**src/rtl/dll_pkg.sv**
```systemverilog
// Shared Data Link Layer types: sequence width, DLLP type codes, Ack/Nak request states.
// Latency: n/a (types and pure functions only).
// Backpressure: n/a.
package dll_pkg;

  localparam int SEQ_W = 12;

  localparam logic [7:0] DLLP_ACK = 8'h00;
  localparam logic [7:0] DLLP_NAK = 8'h10;

  typedef enum logic [1:0] {
    IDLE    = 2'd0,
    REQ_ACK = 2'd1,
    REQ_NAK = 2'd2
  } acknak_state_t;

  // Forward distance from b to a in sequence space; modulo 2**SEQ_W falls out of the width.
  function automatic logic [SEQ_W-1:0] seq_diff(input logic [SEQ_W-1:0] a,
                                                input logic [SEQ_W-1:0] b);
    return a - b;
  endfunction

endpackage

```
**src/rtl/dll_ack_timer.sv**
```systemverilog
// Ack latency timer: counts while run is high, saturates at ACK_LATENCY-1 and flags expiry.
// Latency: expire is combinational from the count; the count reaches ACK_LATENCY-1 after that many run cycles.
// Backpressure: none; the count holds at the limit until clear.
module dll_ack_timer #(
  parameter int ACK_LATENCY = 256,
  parameter int TMR_W       = 9
) (
  input  logic clk,
  input  logic preset,
  input  logic run,
  input  logic clear,
  output logic expire
);

  localparam logic [TMR_W-1:0] LIMIT = TMR_W'(ACK_LATENCY - 1);

  logic [TMR_W-1:0] count;

  // Counter: clear wins, otherwise advance while running until the limit, then hold.
  always_ff @(posedge clk or posedge preset) begin
    if (preset) begin
      count <= '0;
    end else if (clear) begin
      count <= '0;
    end else if (run && (count != LIMIT)) begin
      count <= count + TMR_W'(1);
    end
  end

  assign expire = run && (count == LIMIT);

endmodule

```
**src/rtl/dll_acknak_scheduler.sv**
```systemverilog
// Receive-side Ack/Nak scheduler: classifies each finished TLP, owns NEXT_RCV_SEQ/NAK_SCHEDULED, requests Ack/Nak DLLPs.
// Latency: accept/drop one cycle after tlp_done_i; DLLP request one cycle after the scheduling edge.
// Backpressure: dllp_req_o holds until dllp_gnt_i; events arriving meanwhile are merged (Nak overrides Ack).
module dll_acknak_scheduler #(
  parameter int SEQ_W       = 12,
  parameter int ACK_LATENCY = 256,
  parameter int TMR_W       = 9
) (
  input  logic             clk,
  input  logic             preset,
  input  logic             DL_up,
  input  logic             tlp_done_i,
  input  logic [SEQ_W-1:0] tlp_seq_i,
  input  logic             tlp_lcrc_ok_i,
  output logic             tlp_accept_o,
  output logic             tlp_drop_o,
  output logic             dllp_req_o,
  output logic             dllp_is_nak_o,
  output logic [SEQ_W-1:0] dllp_seq_o,
  input  logic             dllp_gnt_i,
  output logic [SEQ_W-1:0] next_rcv_seq_o,
  output logic             nak_scheduled_o
);

  import dll_pkg::acknak_state_t;
  import dll_pkg::IDLE;
  import dll_pkg::REQ_ACK;
  import dll_pkg::REQ_NAK;
  import dll_pkg::seq_diff;

  // Duplicates are anything up to half the sequence space behind NRS.
  localparam logic [SEQ_W-1:0] HALF = SEQ_W'(1) << (SEQ_W - 1);

  acknak_state_t    state, state_nx;
  logic [SEQ_W-1:0] nrs;
  logic             nak_sched;
  logic             ack_pending;
  logic             nak_evt_q;
  logic             dup_q;

  logic [SEQ_W-1:0] d;
  logic             done_v, is_acc, is_dup, is_bad, nak_evt;
  logic             granted, ack_granted, expire, expire_evt;
  logic             tmr_run, tmr_clear;

  // Classify the TLP presented this cycle and qualify the grant.
  always_comb begin
    d           = seq_diff(nrs, tlp_seq_i);
    done_v      = DL_up && tlp_done_i;
    is_acc      = done_v && tlp_lcrc_ok_i && (d == '0);
    is_dup      = done_v && tlp_lcrc_ok_i && (d != '0) && (d <= HALF);
    is_bad      = done_v && !is_acc && !is_dup;
    nak_evt     = is_bad && !nak_sched;
    granted     = dllp_gnt_i && (state != IDLE);
    ack_granted = granted && (state == REQ_ACK);
    // Expiry in the grant cycle belongs to the Ack being granted, not a new one.
    expire_evt  = expire && !granted;
  end

  // Receive bookkeeping: decision pulses, NRS, NAK_SCHEDULED, ack_pending, scheduling events.
  always_ff @(posedge clk or posedge preset) begin
    if (preset) begin
      tlp_accept_o <= 1'b0;
      tlp_drop_o   <= 1'b0;
      nrs          <= '0;
      nak_sched    <= 1'b0;
      ack_pending  <= 1'b0;
      nak_evt_q    <= 1'b0;
      dup_q        <= 1'b0;
    end else if (!DL_up) begin
      tlp_accept_o <= 1'b0;
      tlp_drop_o   <= 1'b0;
      nrs          <= '0;
      nak_sched    <= 1'b0;
      ack_pending  <= 1'b0;
      nak_evt_q    <= 1'b0;
      dup_q        <= 1'b0;
    end else begin
      tlp_accept_o <= is_acc;
      tlp_drop_o   <= is_dup || is_bad;
      nak_evt_q    <= nak_evt;
      dup_q        <= is_dup;
      if (is_acc) begin
        nrs       <= nrs + SEQ_W'(1);
        nak_sched <= 1'b0;
      end else if (nak_evt) begin
        nak_sched <= 1'b1;
      end
      // A fresh acceptance outranks a concurrent Ack grant: that TLP is still unacknowledged.
      if (is_acc) begin
        ack_pending <= 1'b1;
      end else if (ack_granted) begin
        ack_pending <= 1'b0;
      end
    end
  end

  assign tmr_run   = ack_pending && !nak_sched;
  assign tmr_clear = !DL_up || !ack_pending || granted;

  dll_ack_timer #(
    .ACK_LATENCY (ACK_LATENCY),
    .TMR_W       (TMR_W)
  ) u_ack_timer (
    .clk    (clk),
    .preset (preset),
    .run    (tmr_run),
    .clear  (tmr_clear),
    .expire (expire)
  );

  // Request state register.
  always_ff @(posedge clk or posedge preset) begin
    if (preset) begin
      state <= IDLE;
    end else begin
      state <= state_nx;
    end
  end

  // Request next state and outputs: grant retires the request, Nak overrides, Ack only from idle.
  always_comb begin
    state_nx      = state;
    dllp_req_o    = (state != IDLE);
    dllp_is_nak_o = (state == REQ_NAK);
    if (!DL_up) begin
      state_nx = IDLE;
    end else begin
      if (granted) begin
        state_nx = IDLE;
      end
      if (nak_evt_q) begin
        state_nx = REQ_NAK;
      end else if ((dup_q || expire_evt) && (state_nx == IDLE)) begin
        state_nx = REQ_ACK;
      end
    end
  end

  assign dllp_seq_o      = nrs - SEQ_W'(1);
  assign next_rcv_seq_o  = nrs;
  assign nak_scheduled_o = nak_sched;

endmodule

```
**config.mk**
```make
export PLATFORM = ihp-sg13g2
export DESIGN_NAME = dll_acknak_scheduler
export DESIGN_NICKNAME = d
export VERILOG_FILES = /design/src/rtl/dll_pkg.sv /design/src/rtl/dll_ack_timer.sv /design/src/rtl/dll_acknak_scheduler.sv
export SDC_FILE = /design/constraint.sdc
export NUM_CORES = 1
export LEC_CHECK = 0
export BUFFER_PORTS_ARGS = -buffer_cell sg13g2_buf_2
export CAP_MARGIN = 20
export CORE_ASPECT_RATIO = 1.4
export CORE_MARGIN = 24
export CORE_UTILIZATION = 45
export CTS_CLUSTER_DIAMETER = 100
export DETAILED_ROUTE_END_ITERATION = 7
export PLACE_DENSITY = 0.7
export SLEW_MARGIN = 20
export SYNTH_ARGS = -nofsm -noshare
export SYNTH_HDL_FRONTEND = slang
export SYNTH_SLANG_ARGS = --single-unit
```
**constraint.sdc**
```tcl
create_clock -name clk -period 2 [get_ports clk]
set_clock_uncertainty 0.2 [all_clocks]
set_input_delay 0 -clock clk [delete_from_list [all_inputs] [get_ports clk]]
set_output_delay 0 -clock clk [all_outputs]
set_load 0.02 [all_outputs]
```
# Word-level counts from Yosys, hierarchy flattened
# Cells that the tools add are included.
classes:
  n_addsub: 4
  n_mul: 0
  n_div: 0
  order_cmp: 1
  n_eq_ne: 7
  shifts: 0
  muxes: 19
  bitwise_logic: 0
  n_reduce_logical: 30
ops:
  columns: ["operator", "n"]
  rows:
  - ["$mux 12", 2]
  - ["$mux 9", 2]
  - ["$logic_and 1x1->1", 15]
  - ["$add 12x1->12 const B", 1]
  - ["$le 12x12->1 const B", 1]
  - ["$logic_not 12->1", 1]
  - ["$reduce_bool 12->1", 1]
  - ["$sub 12x1->12 const B", 1]
  - ["$sub 12x12->12", 1]
  - ["$mux 1", 10]
  - ["$mux 2", 5]
  - ["$add 9x1->9 const B", 1]
  - ["$eq 9x8->1 const B", 1]
  - ["$ne 9x8->1 const B", 1]
  - ["$logic_not 1->1", 6]
  - ["$ne 3x1->1 const B", 2]
  - ["$logic_or 1x1->1", 4]
  - ["$reduce_bool 2->1", 2]
  - ["$eq 2x1->1 const B", 1]
  - ["$eq 2x2->1 const B", 1]
  - ["$logic_not 2->1", 1]
  - ["$ne 2x1->1 const B", 1]
word_totals:
  register_bits: 29
  latchBits: 0
  ram_bits: 0
  mem_bits_ro: 0
  in_bits: 18
  output_inout_bits: 29
  wordCells: 70
  memories: 0

# Longest topological paths before layout
# Gate-level depths: netlist of run 1.
depth:
  depth_word: 10
  depth_mapped: 11
  depth_no_buf: 9

# Modules after synthesis
# From an unflattened synthesis of run 1, not the netlist that was laid out.
unflattened:
  cells_unflattened: 293
  hier_area_um2: 4223.8
by_module_without_submodules:
  columns: ["module", "instances", "cells_each", "area_each_um2", "seq_area_each_um2"]
  rows:
  - ["dll_acknak_scheduler", 1, 240, 3365.6, 979.8]
  - ["dll_ack_timer", 1, 53, 858.2, 440.9]

# Worst setup path before layout of run 1
# OpenSTA, ideal clock, no wires.
synth_path:
  path_kind: "reg2reg"
  startpoint: "register nrs[6], in the netlist next_rcv_seq_o[6]"
  endpoint: "register nrs[3], in the netlist next_rcv_seq_o[3]"
  setup_ns: 0.122
  t_arrival_ns: 1.593
  required_ns: 1.678
  setup_slack_ns: 0.085
  path_stages_with_launch: 11
  n_path_buf: 1
  synth_period_minus_slack_ns: 1.915
  path_cell_list: "dfrbpq_1 nor2b_2 or4_1 a21o_1 a21o_2 and2_1 a221oi_1 o21ai_1 buf_4 nor3_2 mux2_1"
synth_via:
  elab_chain_len: 4
synth_lines:
  columns: ["item", "line_no", "text"]
  rows:
  - ["start, declared", "dll_acknak_scheduler.sv:35", "logic [SEQ_W-1:0] nrs;"]
  - ["start signal, assigned", "dll_acknak_scheduler.sv:84", "nrs <= nrs + SEQ_W'(1);"]
  - ["$sub 12x12->12", "dll_pkg.sv:20", "return a - b;"]
  - ["$logic_not 12->1", "dll_acknak_scheduler.sv:50", "is_acc = done_v && tlp_lcrc_ok_i && (d == '0);"]
  - ["$logic_and 1x1->1", "dll_acknak_scheduler.sv:50", null]
  - ["$ne 2x1->1 (no source line)", null, null]
# No other way between the ends.
# A chain may end at the register's enable or synchronous reset.

# Worst setup path in the final report of run 1
layout_path:
  startpoint: "register nrs[5], in the netlist next_rcv_seq_o[5]"
  endpoint: "register nrs[6], in the netlist next_rcv_seq_o[6]"
layout_via:
  elab_chain_len: 4
  elab_cells_between_ends: 7
  classes_between: "add/sub (2); eq/ne (1); mux (2); reduce/logical (2)"
layout_lines:
  columns: ["item", "line_no"]
  rows:
  - ["$sub 12x12->12", "dll_pkg.sv:20"]
  - ["$logic_not 12->1", "dll_acknak_scheduler.sv:50"]
  - ["$logic_and 1x1->1", "dll_acknak_scheduler.sv:50"]
  - ["$ne 2x1->1 (no source line)", null]
# Several ways; a longest one is shown, not always the timed one. The select of a mux whose other input is x is not followed.

==> results.toml, run 1 <==
[status]
run_status = "complete, no violations"

[critical_path]
critPathArrivalTime_ns = 1.87
rr_worst_depth = 11
crit-reg2reg-capture = "next_rcv_seq_o[6]"
setup.worst_path.start_class = "flip-flop"
setup_cp_type = "reg2reg"
cp_cell_sequence = "nor2b_2 > buf_1 > or4_1 > a21o_1 > a21o_2 > and2_1 > a221oi_1 > o21ai_1 > buf_4 > nor3_2 > mux2_1"
reg2reg_setup_slack_ns = 0.03
critPathCaptureType = "flip-flop"
timing.critical_path.from = "next_rcv_seq_o[5]"
critPathMaxFanout = 7
critPathMaxStageDelay_ns = 0.21
critical-path-slowest-cell = "sg13g2_dfrbpq_2"
critical_path_required_ns = 1.90
startpoint_of_the_most_critical_register_to_register_path = "next_rcv_seq_o[5]"

[global_routing]
grt.overflow.total = 0
groute.usage.overall_pct = 5.68
grt_first_pass_wirelength_um = 12600
antenna_found_initial = 0
grt_pass1_vias = 2007
grt_start_max_net_pins = 9

[floorplanning]
number_of_rows_in_the_core_area = 28
initial_utilization_pct = 46.9
chipWidth_um = 127
core_area_um2 = 8280
fp.dieArea_um2 = 20000
io_pins = 47
die_height_um = 158
tap-cell-count = 0

[placed_design]
hpwl_um = 6530
port-buffer-count = 46
dp_slack_ns = 0.0130
gp_congestion = 0.524

[yosys]
post_synth_inst_count = 263
ys.warnings.count = 1
synthFlopType = "sg13g2_dfrbpq_1"
synth.ff_latch_count = 29
synth.net_count = 281
syn_avg_cell_area_um2 = 14.8
synth.cell_area_um2 = 3880
ys_seq_area_share_pct = 36.6
synth_cell_type_count = 35

[clock_network]
cts_buffer_depth = 2
cts.htree.levels = 3
tritoncts_num_sinks = 29
cts_tree = "built"
cts_root_buf = "sg13g2_buf_4"
clkSlewWorstSetupHoldPaths_ns = 0.04
cts_made_buffers = 9
clkLatencyLatePin_ns = 0.21

[final_layout]
post-route-util_pct = 56.6
drive_above_1_share_pct = 24.6
layout_commonest_cell = "sg13g2_buf_2"
mostFrequentLayoutCells = "sg13g2_buf_2 (49), sg13g2_nor2_1 (31), sg13g2_dfrbpq_1 (27)"
fillCellCount = 501
layout-area-overhead-vs-synth_pct = 20.7
fin_nets = 366
antenna_cells = 0

[drt]
firstDrtPassIters = 4
detail_route.wl_per_cell_um = 22.9
num_vias = 2004
via_per_inst = 5.74
first_iter_violations = 156
drc_violation_count_after_routing = 0
ant_nets = 0
wl_um = 7990

[worst_hold_path]
hold-path-endpoint = "tlp_accept_o"
worst_hold_startpoint = "tlp_seq_i[11]"
hold_path_class = "in2reg"
min_path_cells = 4

[timing]
maxSlewViolCount = 0
report.final.hold_viol_count = 0
relSlewSlack_pct = 89.8
setup_viol = 0
unrepaired_setup_endpoints_after_global_routing = "yes"
setup_ws_ns = 0.0253
fin_crit_ns = 1.97
fmax_mhz = 506
min_period_over_period_pct = 98.7
worst_pin_slew_ns = 0.256
number_of_max_fanout_violations_in_the_final_report = 0

[power_and_ir_drop]
power.ir.vdd_worst_mv = 1.45
power_density_cells_nw_per_um2 = 253
cellLeakagePower_nw = 241

[run]
max-cap-violations = 0
-- cells by family (layout without fill, tap and decap cells) --
kind of cell | after synthesis | count (layout) | share of synthesized area, %
AOI/OAI and AO/OA | 32 | 32 | 8.97
xor gates and xnor gates | 20 | 20 | 7.48
buffers and inverters | 26 | 112 | 5.65
DFF | 29 | 29 | 36.6
muxes | 12 | 12 | 5.65
and+or+nand+nor | 144 | 144 | 35.7
-- final cells by class --
type | count | area [um2] | share of cell area, %
multi-input cells | 208 | 2260 | 48.3
flip-flops and latches | 29 | 1420 | 30.4
repair buffers | 81 | 748 | 15.9
clock buffers | 9 | 131 | 2.79
inverters | 19 | 105 | 2.24
clock inverters | 3 | 16.3 | 0.348
-- worst max-delay path by stage --
stage	endpoint	slack, ns	depth (start not counted)
after global routing	next_rcv_seq_o[6]	-0.08	10
after global placement	next_rcv_seq_o[2]	0.03	10
after floorplan	next_rcv_seq_o[3]	0.08	10
after detailed placement	next_rcv_seq_o[6]	0.01	10
final	next_rcv_seq_o[6]	0.03	11
after CTS	next_rcv_seq_o[2]	0.001	10
-- synth_stat cells, types with 3 or more instances --
library cell     number  area share [%]
sg13g2_xnor2_1       14             5.2
sg13g2_nor3_2         6             2.5
sg13g2_inv_1         18             2.5
sg13g2_a221oi_1       5             1.9
sg13g2_nand3_1       16             3.7
sg13g2_nor2_1        32             6.0
sg13g2_mux2_1        11             5.1
sg13g2_nor4_2         4             2.2
sg13g2_a21oi_1       11             2.6
sg13g2_or2_1         10             2.3
sg13g2_a21o_1         7             2.3
sg13g2_nor2b_1       11             2.6
sg13g2_buf_8          3             1.8
sg13g2_dfrbpq_1      29              37
sg13g2_nor2b_2        4             1.3
sg13g2_o21ai_1        8             1.9
sg13g2_nand2_1       13             2.4
sg13g2_xor2_1         6             2.2
sg13g2_nand4_1        6             1.7
sg13g2_and2_1         9             2.1
sg13g2_nand2b_1      13             3.0
sg13g2_nor3_1         8             1.9
-- worst max-delay path, delay by kind of cell (launching register included) --
kind	cells	cell delay, ns
buffers and inverters	2	0.20
AND/OR/NAND/NOR	4	0.49
multiplexers	1	0.17
flip-flops	1	0.21
AO/OA/AOI/OAI	4	0.59
-- where the power goes --
part           internal (mW)  switching (mW)  total (mW)
clock                  0.168           0.135       0.303
sequential             0.791         0.00326       0.795
combinational         0.0423          0.0455      0.0878
total                   1.00           0.184        1.19
-- repair_timing --
action	in CTS	in global routing
resized for setup	0	9
endpoints found under the setup margin	1	18
pin swaps	1	11
setup buffers	1	4
hold buffers	7	0
endpoints found under the hold margin	21	0
cloned	0	0
-- routing by layer --
layer	routed length (um)	track usage (%)	part of all wire (%)
Metal4	268	0.286	3.4
Metal5	0	0	0
Metal2	4670	15.9	58
Metal3	3050	7.64	38
-- through the flow --
stage / instances / power (mW) / hold slack (ns) / TNS (ns) / instance area [um2]
finish: 349 / 1.19 / 0.00710 / 0 / 4690
floorplan: 263 / 0.850 / -0.106 / 0 / 3880
detailed placement: 325 / 0.882 / -0.0163 / 0 / 4360
global placement: 325 / 0.881 / -0.0154 / 0 / 4360
CTS: 345 / 1.19 / 0.00386 / 0 / 4630
global route: 349 / 1.23 / 0.0367 / -0.532 / 4690
-- state kept, by name, indices dropped and copies added, names as in the netlist --
register / cells
u_ack_timer.count: 9
state: 2
dup_q: 1
ack_pending: 1
tlp_accept_o: 1
tlp_drop_o: 1
nak_evt_q: 1
nak_scheduled_o: 1
next_rcv_seq_o: 12
(Power assumes the default switching activity.)
==> inputs of run 2 (changes only) <==
PLACE_DENSITY = not set   (was 0.7)
PLACE_DENSITY_LB_ADDON = 0.3   (was not set)
==> run 2 against run 1 <==
The flow now finishes with violations (setup timing). Combinational power increased by 3.4%. Critical endpoint unchanged. Via count grew 4.2%. Highest routed layer unchanged. Worst setup slack worse by 0.030 ns. Cell count grew 1.7%. Non-clock buffer count up 6. Clock-buffer cell count stayed put.
==> results.toml, run 2 (synthesis results as in run 1) <==
[floorplanning]
io_pins = 47
die_height_um = 158
tap-cell-count = 0
core_area_um2 = 8280
initial_utilization_pct = 46.9
fp.dieArea_um2 = 20000
number_of_rows_in_the_core_area = 28
chipWidth_um = 127

[global_routing]
grt_pass1_vias = 2083
groute.usage.overall_pct = 6.08
grt.overflow.total = 0
antenna_found_initial = 0
grt_start_max_net_pins = 9
grt_first_pass_wirelength_um = 13300

[critical_path]
setup.worst_path.start_class = "flip-flop"
critical-path-slowest-cell = "sg13g2_dfrbpq_2"
critPathArrivalTime_ns = 1.91
cp_cell_sequence = "nor2b_2 > or4_1 > a21o_1 > a21o_2 > and2_1 > a221oi_1 > o21ai_1 > buf_2 > nor3_2 > mux2_1"
critPathMaxFanout = 5
critPathCaptureType = "flip-flop"
critical_path_required_ns = 1.90
critPathMaxStageDelay_ns = 0.21
setup_cp_type = "reg2reg"

[timing]
tns_ns = -0.00516
report.final.hold_viol_count = 0
maxSlewViolCount = 0
setup_ws_ns = -0.00516
setup_viol = 1
number_of_max_fanout_violations_in_the_final_report = 0
relSlewSlack_pct = 88.8
min_period_over_period_pct = 100
worst_pin_slew_ns = 0.280
fin_crit_ns = 2.01
fmax_mhz = 499
unrepaired_setup_endpoints_after_global_routing = "yes"

[power_and_ir_drop]
p_total_mw = 1.20
power_density_cells_nw_per_um2 = 251
cellLeakagePower_nw = 234
power.ir.vdd_worst_mv = 2.24

[drt]
ant_nets = 0
firstDrtPassIters = 4
num_vias = 2088
first_iter_violations = 195
detail_route.wl_per_cell_um = 23.9
drc_violation_count_after_routing = 0
via_per_inst = 5.88
wl_um = 8480

[clock_network]
cts_made_buffers = 9
cts_tree = "built"
cts_buffer_depth = 2
cts.htree.levels = 3
cts_root_buf = "sg13g2_buf_4"
tritoncts_num_sinks = 29
clkLatencyLatePin_ns = 0.22
clkSlewWorstSetupHoldPaths_ns = 0.04

[placed_design]
port-buffer-count = 46
dp_slack_ns = -0.0305
gp_congestion = 0.499
hpwl_um = 6680

[status]
violated_checks = "setup timing"
run_status = "complete, but fails checks"

[final_layout]
largest_register_ffs = 12
mostFrequentLayoutCells = "sg13g2_buf_2 (54), sg13g2_nor2_1 (31), sg13g2_buf_1 (25)"
layout_commonest_cell = "sg13g2_buf_2"
fin_nets = 372
post-route-util_pct = 57.8
layout-area-overhead-vs-synth_pct = 23.2
antenna_cells = 0
drive_above_1_share_pct = 27.6

[worst_hold_path]
hold_path_class = "reg2reg"

[run]
max-cap-violations = 0
[run 2: repair_timing]
action,in CTS,in global routing
gates cloned,0,0
hold endpoints to repair,20,0
hold buffers,8,0
pin swaps,6,16
resized for setup,1,18
setup buffers,4,7
endpoints found under the setup margin,11,18
[run 2: through the flow]
stage	instances	hold slack (ns)	area, um2
6_report	355	0.0626	4780
5_1_grt	355	0.0801	4780
4_1_cts	348	0.0640	4670
3_5_place_dp	324	-0.0143	4350
3_3_place_gp	324	-0.0147	4350
2_1_floorplan	263	-0.106	3880
[run 2: worst paths after layout]
check | end | start | cells after the start | slack (ns)
worst min register to register | state[0] | nak_evt_q | 1 | 0.06
min in group asynchronous | u_ack_timer.count[7] | preset | 3 | 0.26
max in group asynchronous | state[1] | preset | 5 | 0.85
worst max register to register | next_rcv_seq_o[6] | next_rcv_seq_o[5] | 10 | -0.005
worst max-delay path | next_rcv_seq_o[6] | next_rcv_seq_o[5] | 10 | -0.005
worst min-delay path | state[0] | nak_evt_q | 1 | 0.06
[run 2: power by group]
group	switching [mW]	internal (mW)
clock network	0.147	0.169
logic	0.0471	0.0436
registers	0.00348	0.791
total	0.198	1.00
[run 2: area by class of cell]
type	instances	area [um2]
Clock buffer	9	131
Sequential cell	29	1430
Multi-Input combinational cell	208	2300
Inverter	19	105
Fill cell	508	3500
Timing Repair Buffer	87	802
Clock inverter	3	16.3
[run 2: critical path: cells and delay by family, from the launching register on]
family / cells / cell delay (ns)
buffers and inverters: 1 / 0.14
muxes: 1 / 0.18
AOI/OAI and AO/OA: 4 / 0.63
DFF: 1 / 0.21
and+or+nand+nor: 4 / 0.53
[run 2: layer usage]
| metal | GRT usage, % | wire length [um] | vias up |
|---|---|---|---|
| Metal1 | - | - | 1099 |
| Metal2 | 17.3 | 5150 | 949 |
| Metal4 | 0 | 170 | 0 |
| Metal5 | 0 | 0 | - |
| Metal3 | 8.20 | 3160 | 40 |
==> inputs of run 3 (changes only) <==
CORE_ASPECT_RATIO = not set   (was 1.4)
CTS_BUF_LIST = sg13g2_buf_2 sg13g2_buf_4 sg13g2_buf_8   (was not set)
SKIP_CTS_REPAIR_TIMING = 1   (was not set)
==> run 3 against run 2 <==
The run now ends clean. Die area is 0.63% lower. Via count fell by 2.7%. Cell area fell by 0.61%. Global-route usage fell by 0.40 points. Sequential cell count is the same. Sequential power is essentially flat. Total power decreased by 0.45%. Wire length shrank 2.1%. Worst setup slack improved by 0.027 ns. Clock power shrank 2%. Largest cell class unchanged.
==> results.toml, run 3 (synthesis results as in run 1) <==
[status]
run_status = "complete, no violations"

[global_routing]
groute.usage.overall_pct = 5.69
grt.overflow.total = 0
grt_first_pass_wirelength_um = 12500
grt_start_max_net_pins = 9
antenna_found_initial = 0
grt_pass1_vias = 2000

[timing]
maxSlewViolCount = 0
worst_pin_slew_ns = 0.266
unrepaired_setup_endpoints_after_global_routing = "yes"
fin_crit_ns = 1.98
number_of_max_fanout_violations_in_the_final_report = 0
setup_viol = 0
fmax_mhz = 505
tns_ns = 0
report.final.hold_viol_count = 0
min_period_over_period_pct = 98.9
relSlewSlack_pct = 89.4

[critical_path]
startpoint_of_the_most_critical_register_to_register_path = "next_rcv_seq_o[6]"
reg2reg_setup_slack_ns = 0.02
critPathMaxStageDelay_ns = 0.22
critPathMaxFanout = 8
critical-path-slowest-cell = "sg13g2_nand3_1"
setup_cp_type = "reg2reg"
critical_path_required_ns = 1.90
cp_cell_sequence = "nor2b_2 > or2_1 > o21ai_1 > nand3_1 > buf_1 > nand3_1 > a221oi_1 > o21ai_1 > buf_4 > buf_2 > nor3_2 > a21o_1"
timing.critical_path.from = "next_rcv_seq_o[6]"
critPathArrivalTime_ns = 1.88
critical-path-top-delay-family = "compound AO/OA/AOI/OAI gates"
critPathBufInv = 3
critPathCaptureType = "flip-flop"
setup.worst_path.start_class = "flip-flop"

[power_and_ir_drop]
power_frac_clock_pct = 26.0
cellLeakagePower_nw = 222
switching_power_mw = 0.193
power_switching_share_pct = 16.1
power.ir.vdd_worst_mv = 2.45
pwr-share-comb_pct = 7.6
p_total_mw = 1.20
internal-power_mw = 1.00
share_seq_of_total_power_pct = 66.4
power_density_cells_nw_per_um2 = 252

[final_layout]
post-route-util_pct = 59.0
layout_commonest_cell = "sg13g2_buf_2"
fillCellCount = 486
drive_above_1_share_pct = 26.6
final-instance-count-excl-fill = 353
largest_register_ffs = 12
fin_nets = 370
layout-area-overhead-vs-synth_pct = 22.4
antenna_cells = 0
mostFrequentLayoutCells = "sg13g2_buf_2 (50), sg13g2_nor2_1 (31), sg13g2_buf_1 (26)"

[floorplanning]
tap-cell-count = 0
core_area_um2 = 8050
io_pins = 47
die_height_um = 141
initial_utilization_pct = 48.2
number_of_rows_in_the_core_area = 23
chipWidth_um = 141
fp.dieArea_um2 = 19900

[drt]
metal4_layer_wire_length_in_the_routed_design_um = 91
drc_violation_count_after_routing = 0
detail_route.wl_per_cell_um = 23.5
num_vias = 2032
detail_route.wirelength.metal2_um = 4660
via_per_inst = 5.76
wl_um = 8300
firstDrtPassIters = 4
ant_nets = 0
first_iter_violations = 106
metal3_length_um = 3550

[worst_hold_path]
hold_path_class = "in2reg"
worst_hold_startpoint = "tlp_seq_i[11]"

[clock_network]
tritoncts_num_sinks = 29
cts_root_buf = "sg13g2_buf_4"
cts_made_buffers = 9
clkSlewWorstSetupHoldPaths_ns = 0.04
cts.htree.levels = 3
cts_tree = "built"
cts_buffer_depth = 2
clkLatencyLatePin_ns = 0.22

[placed_design]
port-buffer-count = 46
gp_congestion = 0.490
post-place-cells = 324
hpwl_um = 6490

[run]
max-cap-violations = 0
-- run 3: cell count changes in the layout (fill, tap and decap cells not counted), sizes merged --
cell,delta
dlygate4sd3,-1
buf,-1
-- run 3: path summary, 6_finish.rpt --
check                                             to  cells after the start
worst min-delay path                    tlp_accept_o                      4
max in group asynchronous          next_rcv_seq_o[2]                      5
worst max-delay path                           dup_q                     12
worst max register to register                 dup_q                     12
min in group asynchronous         next_rcv_seq_o[11]                      3
worst min register to register  u_ack_timer.count[8]                      2
-- run 3: area by class of cell --
cell class	instances	area, um2	share of cell area [%]
sequential	29	1430	30.0
clock buffer	9	131	2.75
multi-input combinational	208	2290	48.1
timing repair buffer	85	786	16.5
clock inverter	3	16.3	0.344
inverter	19	107	2.25
-- run 3: power by group through the flow --
| stage | registers [mW] | logic (mW) | clock network [mW] |
|---|---|---|---|
| 2_1_floorplan | 0.804 | 0.0462 | 0 |
| 3_3_place_gp | 0.802 | 0.0783 | 0 |
| 3_5_place_dp | 0.803 | 0.0794 | 0 |
| 4_1_cts | 0.794 | 0.0799 | 0.318 |
| 5_1_grt | 0.794 | 0.0988 | 0.347 |
| 6_report | 0.794 | 0.0905 | 0.311 |
-- run 3: per-stage QoR --
stage	instance area [um2]	hold slack, ns	setup WS (ns)
after global routing	4750	0.0554	-0.107
after CTS	4500	-0.249	-0.0785
after floorplan	3880	-0.106	0.0846
after global placement	4360	-0.0142	-0.0308
final	4750	0.0212	0.0213
after detailed placement	4360	-0.0148	-0.0259
-- run 3: routing by layer --
layer / track usage [%] / part of all wire (%) / up-vias
Metal2: 14.4 / 56 / 909
Metal4: 0 / 1.1 / 0
Metal1: - / - / 1097
Metal5: 0 / 0 / -
Metal3: 8.99 / 43 / 26
-- run 3: worst reg2reg max path: stages (launching register included) --
cell             delay, ns
sg13g2_dfrbpq_2       0.21
sg13g2_nor2b_2        0.11
sg13g2_or2_1          0.11
sg13g2_o21ai_1        0.16
sg13g2_nand3_1        0.22
sg13g2_buf_1          0.12
sg13g2_nand3_1        0.04
sg13g2_a221oi_1       0.10
sg13g2_o21ai_1        0.19
sg13g2_buf_4          0.18
sg13g2_buf_2          0.09
sg13g2_nor3_2         0.03
sg13g2_a21o_1         0.11
